## config.mk

```make
export PLATFORM = asap7
export DESIGN_NAME = spi_txn_sched_flat
export DESIGN_NICKNAME = d
export VERILOG_FILES = /design/src/rtl/spi_txn_sched_if.sv /design/src/rtl/spi_txn_sched.sv /design/src/flat_wrapper.sv
export SDC_FILE = /design/constraint.sdc
export NUM_CORES = 1
export LEC_CHECK = 0
export ABC_AREA = 1
export BUFFER_PORTS_ARGS = -buffer_cell BUFx2_ASAP7_75t_R
export CELL_PAD_IN_SITES_DETAIL_PLACEMENT = 1
export CELL_PAD_IN_SITES_GLOBAL_PLACEMENT = 2
export CORE_MARGIN = 0.5
export CORE_UTILIZATION = 30
export CORNER = BC
export CTS_CLUSTER_DIAMETER = 10
export DETAILED_ROUTE_END_ITERATION = 10
export PLACE_DENSITY_LB_ADDON = 0.1
export SYNTH_ARGS = -nofsm -noshare
export SYNTH_HDL_FRONTEND = slang
export SYNTH_SLANG_ARGS = --single-unit
```

## constraint.sdc

```tcl
# times in ps, capacitances in fF
create_clock -name rd_clk -period 400 [get_ports rd_clk]
set_clock_uncertainty 15 [all_clocks]
set_input_delay 80 -clock rd_clk [delete_from_list [all_inputs] [get_ports rd_clk]]
set_output_delay 80 -clock rd_clk [all_outputs]
set_load 1 [all_outputs]
```

## src/rtl/spi_txn_sched_if.sv

```systemverilog
// Purpose: bundles the FIFO-pop, SPI-master and read-response signals of the
//          SPI transaction scheduler into one interface.
// Modports:
//   master - scheduler side: drives fifo_rd_en, spi_start/wr/addr/wdata,
//            rsp_valid/rsp_data, busy, timeout_err.
//   slave  - environment side (FIFO, SPI master, response consumer): drives
//            sched_en, fifo_empty, fifo_rd_data, spi_done, spi_rdata, rsp_ready.
`timescale 1ns/1ps
interface spi_txn_sched_if #(
    parameter int DATA_WIDTH     = 41,
    parameter int SPI_ADDR_WIDTH = 8,
    parameter int SPI_DATA_WIDTH = 32
);
    logic                      sched_en;
    logic                      fifo_empty;
    logic                      fifo_rd_en;
    logic [DATA_WIDTH-1:0]     fifo_rd_data;
    logic                      spi_start;
    logic                      spi_wr;
    logic [SPI_ADDR_WIDTH-1:0] spi_addr;
    logic [SPI_DATA_WIDTH-1:0] spi_wdata;
    logic                      spi_done;
    logic [SPI_DATA_WIDTH-1:0] spi_rdata;
    logic                      rsp_valid;
    logic [SPI_DATA_WIDTH-1:0] rsp_data;
    logic                      rsp_ready;
    logic                      busy;
    logic                      timeout_err;

    modport master (
        input  sched_en, fifo_empty, fifo_rd_data, spi_done, spi_rdata, rsp_ready,
        output fifo_rd_en, spi_start, spi_wr, spi_addr, spi_wdata,
               rsp_valid, rsp_data, busy, timeout_err
    );

    modport slave (
        output sched_en, fifo_empty, fifo_rd_data, spi_done, spi_rdata, rsp_ready,
        input  fifo_rd_en, spi_start, spi_wr, spi_addr, spi_wdata,
               rsp_valid, rsp_data, busy, timeout_err
    );
endinterface

```

## src/rtl/spi_txn_sched.sv

```systemverilog
// Purpose: read-side scheduler of the AHB->SPI async FIFO (SPI clock domain).
//          Pops one entry at a time, decodes it into an SPI transaction, runs
//          the start/done handshake with the SPI master, returns read data on
//          a valid/ready port and aborts stalled transactions after
//          TIMEOUT_CYCLES cycles in WAIT.
// Ports:
//   rd_clk  - clock (SPI / read domain)
//   rd_rst  - asynchronous active-high reset
//   bus     - spi_txn_sched_if.master (FIFO pop, SPI master, response, status)
//   txn_count / err_count (16 bit, only with SPI_TXN_SCHED_STATS_EN defined) -
//            saturating counts of accepted spi_done and of timeout aborts.
// Entry layout: [DATA_WIDTH-1] wr flag, then SPI_ADDR_WIDTH address bits,
//               low SPI_DATA_WIDTH bits write data.
`timescale 1ns/1ps
module spi_txn_sched #(
    parameter int DATA_WIDTH     = 41,
    parameter int SPI_ADDR_WIDTH = 8,
    parameter int SPI_DATA_WIDTH = 32,
    parameter int TIMEOUT_CYCLES = 1000,
    parameter int TIMEOUT_W      = 16
) (
    input  logic            rd_clk,
    input  logic            rd_rst,
    spi_txn_sched_if.master bus
`ifdef SPI_TXN_SCHED_STATS_EN
    ,
    output logic [15:0]     txn_count,
    output logic [15:0]     err_count
`endif
);
    typedef enum logic [2:0] {IDLE, LOAD, START, WAIT, RESP} state_t;

    localparam logic [TIMEOUT_W-1:0] TIMER_LAST = TIMEOUT_W'(TIMEOUT_CYCLES - 1);

    state_t                    state_q, state_d;
    logic [TIMEOUT_W-1:0]      timer_q, timer_d;
    logic                      spi_wr_q, spi_wr_d;
    logic [SPI_ADDR_WIDTH-1:0] spi_addr_q, spi_addr_d;
    logic [SPI_DATA_WIDTH-1:0] spi_wdata_q, spi_wdata_d;
    logic                      rsp_valid_q, rsp_valid_d;
    logic [SPI_DATA_WIDTH-1:0] rsp_data_q, rsp_data_d;

    logic pop;
    logic start_pulse;
    logic timeout_pulse;
    logic done_accept;

    always_ff @(posedge rd_clk or posedge rd_rst) begin
        if (rd_rst) begin
            state_q     <= IDLE;
            timer_q     <= '0;
            spi_wr_q    <= 1'b0;
            spi_addr_q  <= '0;
            spi_wdata_q <= '0;
            rsp_valid_q <= 1'b0;
            rsp_data_q  <= '0;
        end else begin
            state_q     <= state_d;
            timer_q     <= timer_d;
            spi_wr_q    <= spi_wr_d;
            spi_addr_q  <= spi_addr_d;
            spi_wdata_q <= spi_wdata_d;
            rsp_valid_q <= rsp_valid_d;
            rsp_data_q  <= rsp_data_d;
        end
    end

    always_comb begin
        state_d       = state_q;
        timer_d       = timer_q;
        spi_wr_d      = spi_wr_q;
        spi_addr_d    = spi_addr_q;
        spi_wdata_d   = spi_wdata_q;
        rsp_valid_d   = rsp_valid_q;
        rsp_data_d    = rsp_data_q;
        pop           = 1'b0;
        start_pulse   = 1'b0;
        timeout_pulse = 1'b0;
        done_accept   = 1'b0;
        case (state_q)
            IDLE: begin
                if (bus.sched_en && !bus.fifo_empty) begin
                    pop     = 1'b1;
                    state_d = LOAD;
                end
            end
            LOAD: begin
                // FIFO data is valid the cycle after the pop strobe.
                spi_wr_d    = bus.fifo_rd_data[DATA_WIDTH-1];
                spi_addr_d  = bus.fifo_rd_data[DATA_WIDTH-2 -: SPI_ADDR_WIDTH];
                spi_wdata_d = bus.fifo_rd_data[SPI_DATA_WIDTH-1:0];
                state_d     = START;
            end
            START: begin
                start_pulse = 1'b1;
                timer_d     = '0;
                state_d     = WAIT;
            end
            WAIT: begin
                timer_d = timer_q + TIMEOUT_W'(1);
                // A done arriving on the last allowed cycle beats the timeout.
                if (bus.spi_done) begin
                    done_accept = 1'b1;
                    if (spi_wr_q) begin
                        state_d = IDLE;
                    end else begin
                        rsp_data_d  = bus.spi_rdata;
                        rsp_valid_d = 1'b1;
                        state_d     = RESP;
                    end
                end else if (timer_q == TIMER_LAST) begin
                    timeout_pulse = 1'b1;
                    state_d       = IDLE;
                end
            end
            RESP: begin
                if (bus.rsp_ready) begin
                    rsp_valid_d = 1'b0;
                    state_d     = IDLE;
                end
            end
            default: state_d = IDLE;
        endcase
    end

    // The pop decision is combinational from IDLE; masking with rd_rst keeps
    // the strobe low while reset is held even if the FIFO has data.
    assign bus.fifo_rd_en  = pop && !rd_rst;
    assign bus.spi_start   = start_pulse;
    assign bus.spi_wr      = spi_wr_q;
    assign bus.spi_addr    = spi_addr_q;
    assign bus.spi_wdata   = spi_wdata_q;
    assign bus.rsp_valid   = rsp_valid_q;
    assign bus.rsp_data    = rsp_data_q;
    assign bus.busy        = (state_q != IDLE);
    assign bus.timeout_err = timeout_pulse;

`ifdef SPI_TXN_SCHED_STATS_EN
    logic [15:0] txn_count_q, txn_count_d;
    logic [15:0] err_count_q, err_count_d;

    always_ff @(posedge rd_clk or posedge rd_rst) begin
        if (rd_rst) begin
            txn_count_q <= '0;
            err_count_q <= '0;
        end else begin
            txn_count_q <= txn_count_d;
            err_count_q <= err_count_d;
        end
    end

    always_comb begin
        txn_count_d = txn_count_q;
        err_count_d = err_count_q;
        if (done_accept && (txn_count_q != 16'hFFFF)) begin
            txn_count_d = txn_count_q + 16'd1;
        end
        if (timeout_pulse && (err_count_q != 16'hFFFF)) begin
            err_count_d = err_count_q + 16'd1;
        end
    end

    assign txn_count = txn_count_q;
    assign err_count = err_count_q;
`endif
endmodule

```

## src/flat_wrapper.sv

```systemverilog
// flat-port wrapper written by rule: the top's interface ports become plain ports
module spi_txn_sched_flat 
#(
    parameter int DATA_WIDTH     = 41,
    parameter int SPI_ADDR_WIDTH = 8,
    parameter int SPI_DATA_WIDTH = 32,
    parameter int TIMEOUT_CYCLES = 1000,
    parameter int TIMEOUT_W      = 16
)
  (rd_clk, rd_rst, bus_sched_en, bus_fifo_empty, bus_fifo_rd_data, bus_spi_done, bus_spi_rdata, bus_rsp_ready, bus_fifo_rd_en, bus_spi_start, bus_spi_wr, bus_spi_addr, bus_spi_wdata, bus_rsp_valid, bus_rsp_data, bus_busy, bus_timeout_err);
  spi_txn_sched_if #(.DATA_WIDTH(DATA_WIDTH), .SPI_ADDR_WIDTH(SPI_ADDR_WIDTH), .SPI_DATA_WIDTH(SPI_DATA_WIDTH)) bus_i ();
  input  logic rd_clk;
  input  logic rd_rst;
  input wire logic [$bits(bus_i.sched_en)-1:0] bus_sched_en;
  input wire logic [$bits(bus_i.fifo_empty)-1:0] bus_fifo_empty;
  input wire logic [$bits(bus_i.fifo_rd_data)-1:0] bus_fifo_rd_data;
  input wire logic [$bits(bus_i.spi_done)-1:0] bus_spi_done;
  input wire logic [$bits(bus_i.spi_rdata)-1:0] bus_spi_rdata;
  input wire logic [$bits(bus_i.rsp_ready)-1:0] bus_rsp_ready;
  output wire logic [$bits(bus_i.fifo_rd_en)-1:0] bus_fifo_rd_en;
  output wire logic [$bits(bus_i.spi_start)-1:0] bus_spi_start;
  output wire logic [$bits(bus_i.spi_wr)-1:0] bus_spi_wr;
  output wire logic [$bits(bus_i.spi_addr)-1:0] bus_spi_addr;
  output wire logic [$bits(bus_i.spi_wdata)-1:0] bus_spi_wdata;
  output wire logic [$bits(bus_i.rsp_valid)-1:0] bus_rsp_valid;
  output wire logic [$bits(bus_i.rsp_data)-1:0] bus_rsp_data;
  output wire logic [$bits(bus_i.busy)-1:0] bus_busy;
  output wire logic [$bits(bus_i.timeout_err)-1:0] bus_timeout_err;
  assign bus_i.sched_en = bus_sched_en;
  assign bus_i.fifo_empty = bus_fifo_empty;
  assign bus_i.fifo_rd_data = bus_fifo_rd_data;
  assign bus_i.spi_done = bus_spi_done;
  assign bus_i.spi_rdata = bus_spi_rdata;
  assign bus_i.rsp_ready = bus_rsp_ready;
  assign bus_fifo_rd_en = bus_i.fifo_rd_en;
  assign bus_spi_start = bus_i.spi_start;
  assign bus_spi_wr = bus_i.spi_wr;
  assign bus_spi_addr = bus_i.spi_addr;
  assign bus_spi_wdata = bus_i.spi_wdata;
  assign bus_rsp_valid = bus_i.rsp_valid;
  assign bus_rsp_data = bus_i.rsp_data;
  assign bus_busy = bus_i.busy;
  assign bus_timeout_err = bus_i.timeout_err;
  spi_txn_sched #(.DATA_WIDTH(DATA_WIDTH), .SPI_ADDR_WIDTH(SPI_ADDR_WIDTH), .SPI_DATA_WIDTH(SPI_DATA_WIDTH), .TIMEOUT_CYCLES(TIMEOUT_CYCLES), .TIMEOUT_W(TIMEOUT_W)) u_core (.rd_clk(rd_clk), .rd_rst(rd_rst), .bus(bus_i));
endmodule
```

==> flow_metrics.tcl, run 1 <==
set metrics [dict create \
    synth_cell_types 30 \
    grt_max_degree 94 \
    cap_violations 0 \
    yosysTopAreaCell "DFFASRHQNx1" \
    htree_levels 3 \
    setup-violations-final 0 \
    postCtsSetupRepairBufs 0 \
    clockRootBuffer "BUFx4" \
    final.setup.tns_ps 0 \
    switching_share_pct 38.13 \
    cts_resized 0 \
    fin_crit_ps 339.3 \
    fin_cells 818 \
    max_stage_delay_ps 61 \
    crit_chain "NAND2x2 -> NOR2x2 -> INVx1 -> NOR2x1 -> AND2x2 -> BUFx2" \
    dieArea_um2 250.4 \
    internal_power_uw 995.0 \
    post_synth.cell_area_avg_um2 0.1424 \
    yosysSeqAreaShare_pct 53.47 \
    core_um2 214.9 \
    synth_warnings 1 \
    m3_length_um 629 \
    synth_flop_cell "DFFASRHQNx1" \
    overflow 0 \
    crit_slowest_cell "DFFASRHQNx1" \
    synth_area_leaders "DFFASRHQNx1, NOR2x1, AO21x1" \
    async_flop_share_pct 100.0 \
    critPathKind "reg2out" \
    num_vias 4575 \
    die_w_um 15.82 \
    final_nets 785 \
    rsz0062_at_grt "no" \
    max_slew_margin_pct 57.24 \
    seq_power_share_pct 41.1 \
    routedWlPerCell_um 1.724 \
    num_rows 54 \
    placed_cell_area_um2 82.81 \
    io_buffers 156 \
    vias_per_cell 5.593 \
    synth_common_cells "INVx1, NOR2x1, DFFASRHQNx1" \
    dr.pass1.iters 4 \
    crit_arrival_ps 244 \
    dp.cells 803 \
    grt_usage_pct 7.034 \
    status "finished clean" \
    final_area_um2 84.35 \
    hpwl_mm 1.047 \
    crit_required_ps 305 \
    end_kind "output port" \
    area_growth_pct 27.93 \
    drtIter0Drc 132 \
    syn-cell-area_um2 65.93 \
    crit_fanout 11 \
    initial_core_util_pct 30.67 \
    cts_hold_buf 0 \
    switchingPower_uw 613.3 \
    ir_drop_uv 4200 \
    ant_nets 0 \
    final_hold_viol_count 0 \
    cts_inserted_buffers 9 \
    diodes 0 \
    leakagePower_uw 0.03536 \
    clkTransAtPathRegs_ps 22 \
    clk_latency_ps 49 \
    drt-m2-wl_um 566 \
    final_core_util_pct 39.24 \
    hold_class "in2reg" \
    drive_gt1_share_pct 29.44 \
    netlist_instances 463 \
    place_congestion 0.5314 \
    synth-seq-cells 93 \
    ios 157 \
    first_global_vias 4639 \
    route.detailed.drc 0 \
    yosys.area.top_type_share_pct 53.47 \
    cts_tree "built" \
    timing_worst_slew_pin_value_ps 136.8 \
    max_clock_freq_ghz 2.948 \
    dieHeight_um 15.82 \
    grt_pass1_wl_mm 2.237 \
    drv_slew 0 \
    finalWirelength_mm 1.410 \
    fin_crit_sh_pct 84.81 \
    finalPower_uw 1608 \
    powerDensity_nw_per_um2 19070 \
    route.m4.wl_um 137 \
    clk_path_buf_depth 2 \
    start_kind "flip-flop" \
    clock-sinks 93 \
    p_clk_share_pct 12.3 \
    p_comb_share_pct 46.6 \
    r2r_setup_slack_ps 149 \
]
[cells in the final DEF (no fill, tap or decap)]
cell	Yosys	routed
INVx5	0	2
BUFx8	0	1
AND4x1	3	3
NOR2x1	96	96
DFFASRHQNx1	93	93
AND2x2	7	7
AND3x4	1	1
NAND2x1	18	18
INVx1	96	95
NOR3x1	6	6
AO21x1	71	71
OAI22x1	1	1
XOR2x2	4	4
AO22x1	2	2
AND3x1	6	5
BUFx4	0	9
OR4x1	2	2
INVx3	0	2
AOI21x1	2	2
AND3x2	0	1
BUFx6f	2	2
INVx4	1	2
AO32x1	1	1
BUFx2	6	156
AO21x2	10	10
OAI21x1	9	9
NAND3x1	4	4
NAND2x2	3	3
INVx2	3	4
OA21x2	2	2
NOR2x2	3	3
TIEHIx1	1	93
[area by class of cell]
type / count / area [um2]
Fill cell: 1444 / 130.6
Sequential cell: 93 / 35.25
Multi-Input combinational cell: 251 / 24.20
Timing Repair Buffer: 158 / 11.66
Inverter: 100 / 4.476
Tie cell: 93 / 4.068
Tap cell: 108 / 3.149
Clock buffer: 10 / 1.094
Clock inverter: 5 / 0.4374
[worst paths after layout]
kind / startpoint / endpoint / cells past startpoint
max reg2reg: u_core.state_q[2] / u_core.bus.rsp_data[11] / 5
min reg2reg: u_core.bus.rsp_valid / u_core.bus.rsp_valid / 2
min in group asynchronous: rd_rst / u_core.bus.spi_wdata[5] / 3
max: u_core.state_q[2] / bus_timeout_err / 6
min: bus_fifo_rd_data[31] / u_core.bus.spi_wdata[31] / 2
max in group asynchronous: rd_rst / u_core.timer_q[14] / 3
[critical path: cells and delay by family, from the launching register on]
| family | cells | cell delay, ps |
|---|---|---|
| simple gates | 4 | 92 |
| flops | 1 | 61 |
| buf+inv | 2 | 40 |
[layer usage]
layer / track usage (%) / share of wire [%] / up-vias
M4: 2.737 / 9.7 / 78
M1: - / - / 1795
M2: 15.88 / 40 / 2473
M3: 13.30 / 45 / 229
M7: 0 / 0 / -
M5: 2.821 / 5.4 / 0
M6: 0 / 0 / 0
[power by group through the flow]
stage | combinational [uW] | clock, uW | sequential [uW]
3_5_place_dp | 756 | 0 | 671
2_1_floorplan | 564 | 0 | 659
4_1_cts | 758 | 207 | 662
3_3_place_gp | 749 | 0 | 669
6_report | 750 | 198 | 660
5_1_grt | 796 | 215 | 672
[stage by stage]
| stage | setup slack [ps] | hold slack, ps |
|---|---|---|
| floorplan | 91.53 | 31.34 |
| global placement | 119.7 | 34.21 |
| detailed placement | 116.5 | 34.58 |
| CTS | 58.67 | 23.14 |
| global route | 48.63 | 21.45 |
| finish | 60.75 | 25.69 |
[cells by family (layout without fill, tap and decap cells)]
logic type	Yosys count	count (layout)	share of synthesized area, %
compound gates	98	98	14.02
xor+xnor	4	4	0.9730
buf+inv	118	273	9.774
flops	93	93	53.47
other cells	1	93	0.06634
simple gates	149	149	21.69
[state kept, by name, indices dropped and copies added (netlist names)]
register,flops
u_core.bus.spi_wdata,32
u_core.bus.spi_addr,8
u_core.timer_q,16
u_core.bus.spi_wr,1
u_core.bus.rsp_data,32
u_core.bus.rsp_valid,1
u_core.state_q,3
No activity file was read; power rests on OpenSTA's default activity.
==> inputs of run 2 (changes only) <==
Settings changed: ABC_AREA 1 to 0, CORE_UTILIZATION 30 to 34.
Clock period 400 ps to 320 ps, I/O delays scaled along.
==> flow_metrics.tcl, run 2 <==
set metrics [dict create \
    status "finished clean" \
    cts_hold_buf 0 \
    netlist_instances 452 \
    cp_top_family "flip-flops" \
    crit_arrival_ps 213 \
    min_delay_path_depth 2 \
    dr.pass1.iters 2 \
    routedWlPerCell_um 1.837 \
    switchingPower_uw 663.4 \
    leakagePower_uw 0.04113 \
    cts_tree "built" \
    seq_power_share_pct 40.3 \
    place_congestion 0.5346 \
    max_stage_delay_ps 66 \
    diodes 0 \
    drt-m2-wl_um 625 \
    synth-seq-cells 93 \
    setup-violations-final 0 \
    min_to "u_core.bus.rsp_data[10]" \
    start_kind "flip-flop" \
    num_rows 51 \
    crit_chain "INVx2 -> AND3x1 -> AND5x1 -> BUFx2" \
    drive_gt1_share_pct 46.34 \
    timing.critical_path.from "u_core.state_q[1]" \
    yosysTopAreaCell "DFFASRHQNx1" \
    powerDensity_nw_per_um2 23550 \
    fin_crit_ps 292.1 \
    r2r_cells 5 \
    rr_endpoint "u_core.bus.rsp_data[20]" \
    grt_max_degree 94 \
    finalWirelength_mm 1.468 \
    post_synth.cell_area_avg_um2 0.1446 \
    crit_fanout 9 \
    max_slew_margin_pct 63.99 \
    route.m4.wl_um 93 \
    final.setup.tns_ps 0 \
    yosysSeqAreaShare_pct 53.93 \
    synth_area_leaders "DFFASRHQNx1, OA21x2, INVx1" \
    htree_levels 3 \
    route.detailed.drc 0 \
    grt_pass1_wl_mm 2.364 \
    end_kind "output port" \
    m3_length_um 666 \
    p_comb_share_pct 46.4 \
    final_cell_mix "BUFx2, INVx1, DFFASRHQNx1, TIEHIx1, OA21x2" \
    syn-cell-area_um2 65.38 \
    clockRootBuffer "BUFx4" \
    final_common_cell "BUFx2" \
    final_core_util_pct 44.16 \
    r2r_start "u_core.state_q[2]" \
    timing_worst_slew_pin_value_ps 115.2 \
    crit_slowest_cell "DFFASRHQNx1" \
    internal_power_uw 1316 \
    core_um2 190.4 \
    ir_drop_uv 3894 \
    cts_resized 0 \
    cts_inserted_buffers 9 \
    grt_usage_pct 8.262 \
    p_clk_share_pct 13.4 \
    synth_flop_cell "DFFASRHQNx1" \
    synth_warnings 1 \
    hold_class "in2reg" \
    drv_slew 0 \
    die_w_um 14.87 \
    async_flop_share_pct 100.0 \
    crit_buf_inv 2 \
    vias_per_cell 6.109 \
    clk_path_buf_depth 2 \
    final_hold_viol_count 0 \
    dieHeight_um 14.87 \
    overflow 0 \
    crit_required_ps 241 \
    synth_common_cells "INVx1, DFFASRHQNx1, OA21x2" \
    ant_nets 0 \
    num_vias 4881 \
    clkTransAtPathRegs_ps 21 \
    ios 157 \
    dieArea_um2 221.0 \
    switching_share_pct 33.52 \
    area_growth_pct 28.57 \
    clock-sinks 93 \
    cp.depth 4 \
    io_buffers 156 \
    cap_violations 0 \
    first_global_vias 4785 \
    clk_latency_ps 49 \
    initial_core_util_pct 34.34 \
    synth_cell_types 30 \
    postCtsSetupRepairBufs 0 \
    critPathKind "reg2out" \
    hpwl_mm 1.050 \
    holdCritStartpoint "bus_spi_rdata[10]" \
    rsz0062_at_grt "no" \
    max_clock_freq_ghz 3.424 \
    r2r_setup_slack_ps 80 \
    fin_crit_sh_pct 91.28 \
    final_nets 772 \
    drtIter0Drc 136 \
    synth_most_common_cell "INVx1" \
    yosys.area.top_type_share_pct 53.93 \
]
[run 2: power by group through the flow]
| stage | clock, uW | combinational (uW) | sequential (uW) |
|---|---|---|---|
| 6_report | 264 | 918 | 797 |
| 3_5_place_dp | 0 | 922 | 812 |
| 3_3_place_gp | 0 | 915 | 811 |
| 5_1_grt | 284 | 968 | 809 |
| 4_1_cts | 272 | 928 | 799 |
| 2_1_floorplan | 0 | 665 | 791 |
[run 2: kinds of logic after synthesis]
group	share of synthesized area (%)
other	0.06690
flip-flops	53.93
AND/OR/NAND/NOR	18.93
buffers and inverters	9.857
XOR/XNOR	0.2453
AO/OA/AOI/OAI	16.97
[run 2: stage by stage]
step / cell area, um2 / setup WS, ps / hold WS [ps] / instances / total power [uW]
floorplan: 69.42 / 33.15 / 22.01 / 544 / 1456
global placement: 82.36 / 83.99 / 23.38 / 784 / 1726
detailed placement: 82.36 / 83.76 / 24.31 / 784 / 1734
CTS: 84.05 / 26.59 / 9.513 / 799 / 1998
global route: 84.05 / 17.55 / 8.300 / 799 / 2061
finish: 84.05 / 27.92 / 11.84 / 799 / 1979
[run 2: how the worst max path moves through the flow]
stage	slack, ps	end
final	28	bus_timeout_err
after CTS	27	bus_timeout_err
after global routing	18	bus_timeout_err
after global placement	84	bus_timeout_err
after detailed placement	84	bus_timeout_err
after floorplan	33	bus_fifo_rd_en
[run 2: area by class of cell]
type / count / area, um2
Sequential cell: 93 / 35.25
Inverter: 98 / 4.345
Multi-Input combinational cell: 236 / 23.65
Fill cell: 1286 / 106.3
Timing Repair Buffer: 162 / 12.07
Tap cell: 102 / 2.974
Clock inverter: 4 / 0.3645
Clock buffer: 11 / 1.327
Tie cell: 93 / 4.068
[run 2: metal layers]
metal | GRT usage (%) | up-vias | part of all wire [%]
M7 | 0 | - | 0
M5 | 3.832 | 0 | 5.6
M6 | 0 | 0 | 0
M4 | 2.029 | 107 | 6.3
M3 | 14.99 | 272 | 45
M1 | - | 1820 | -
M2 | 20.04 | 2682 | 43
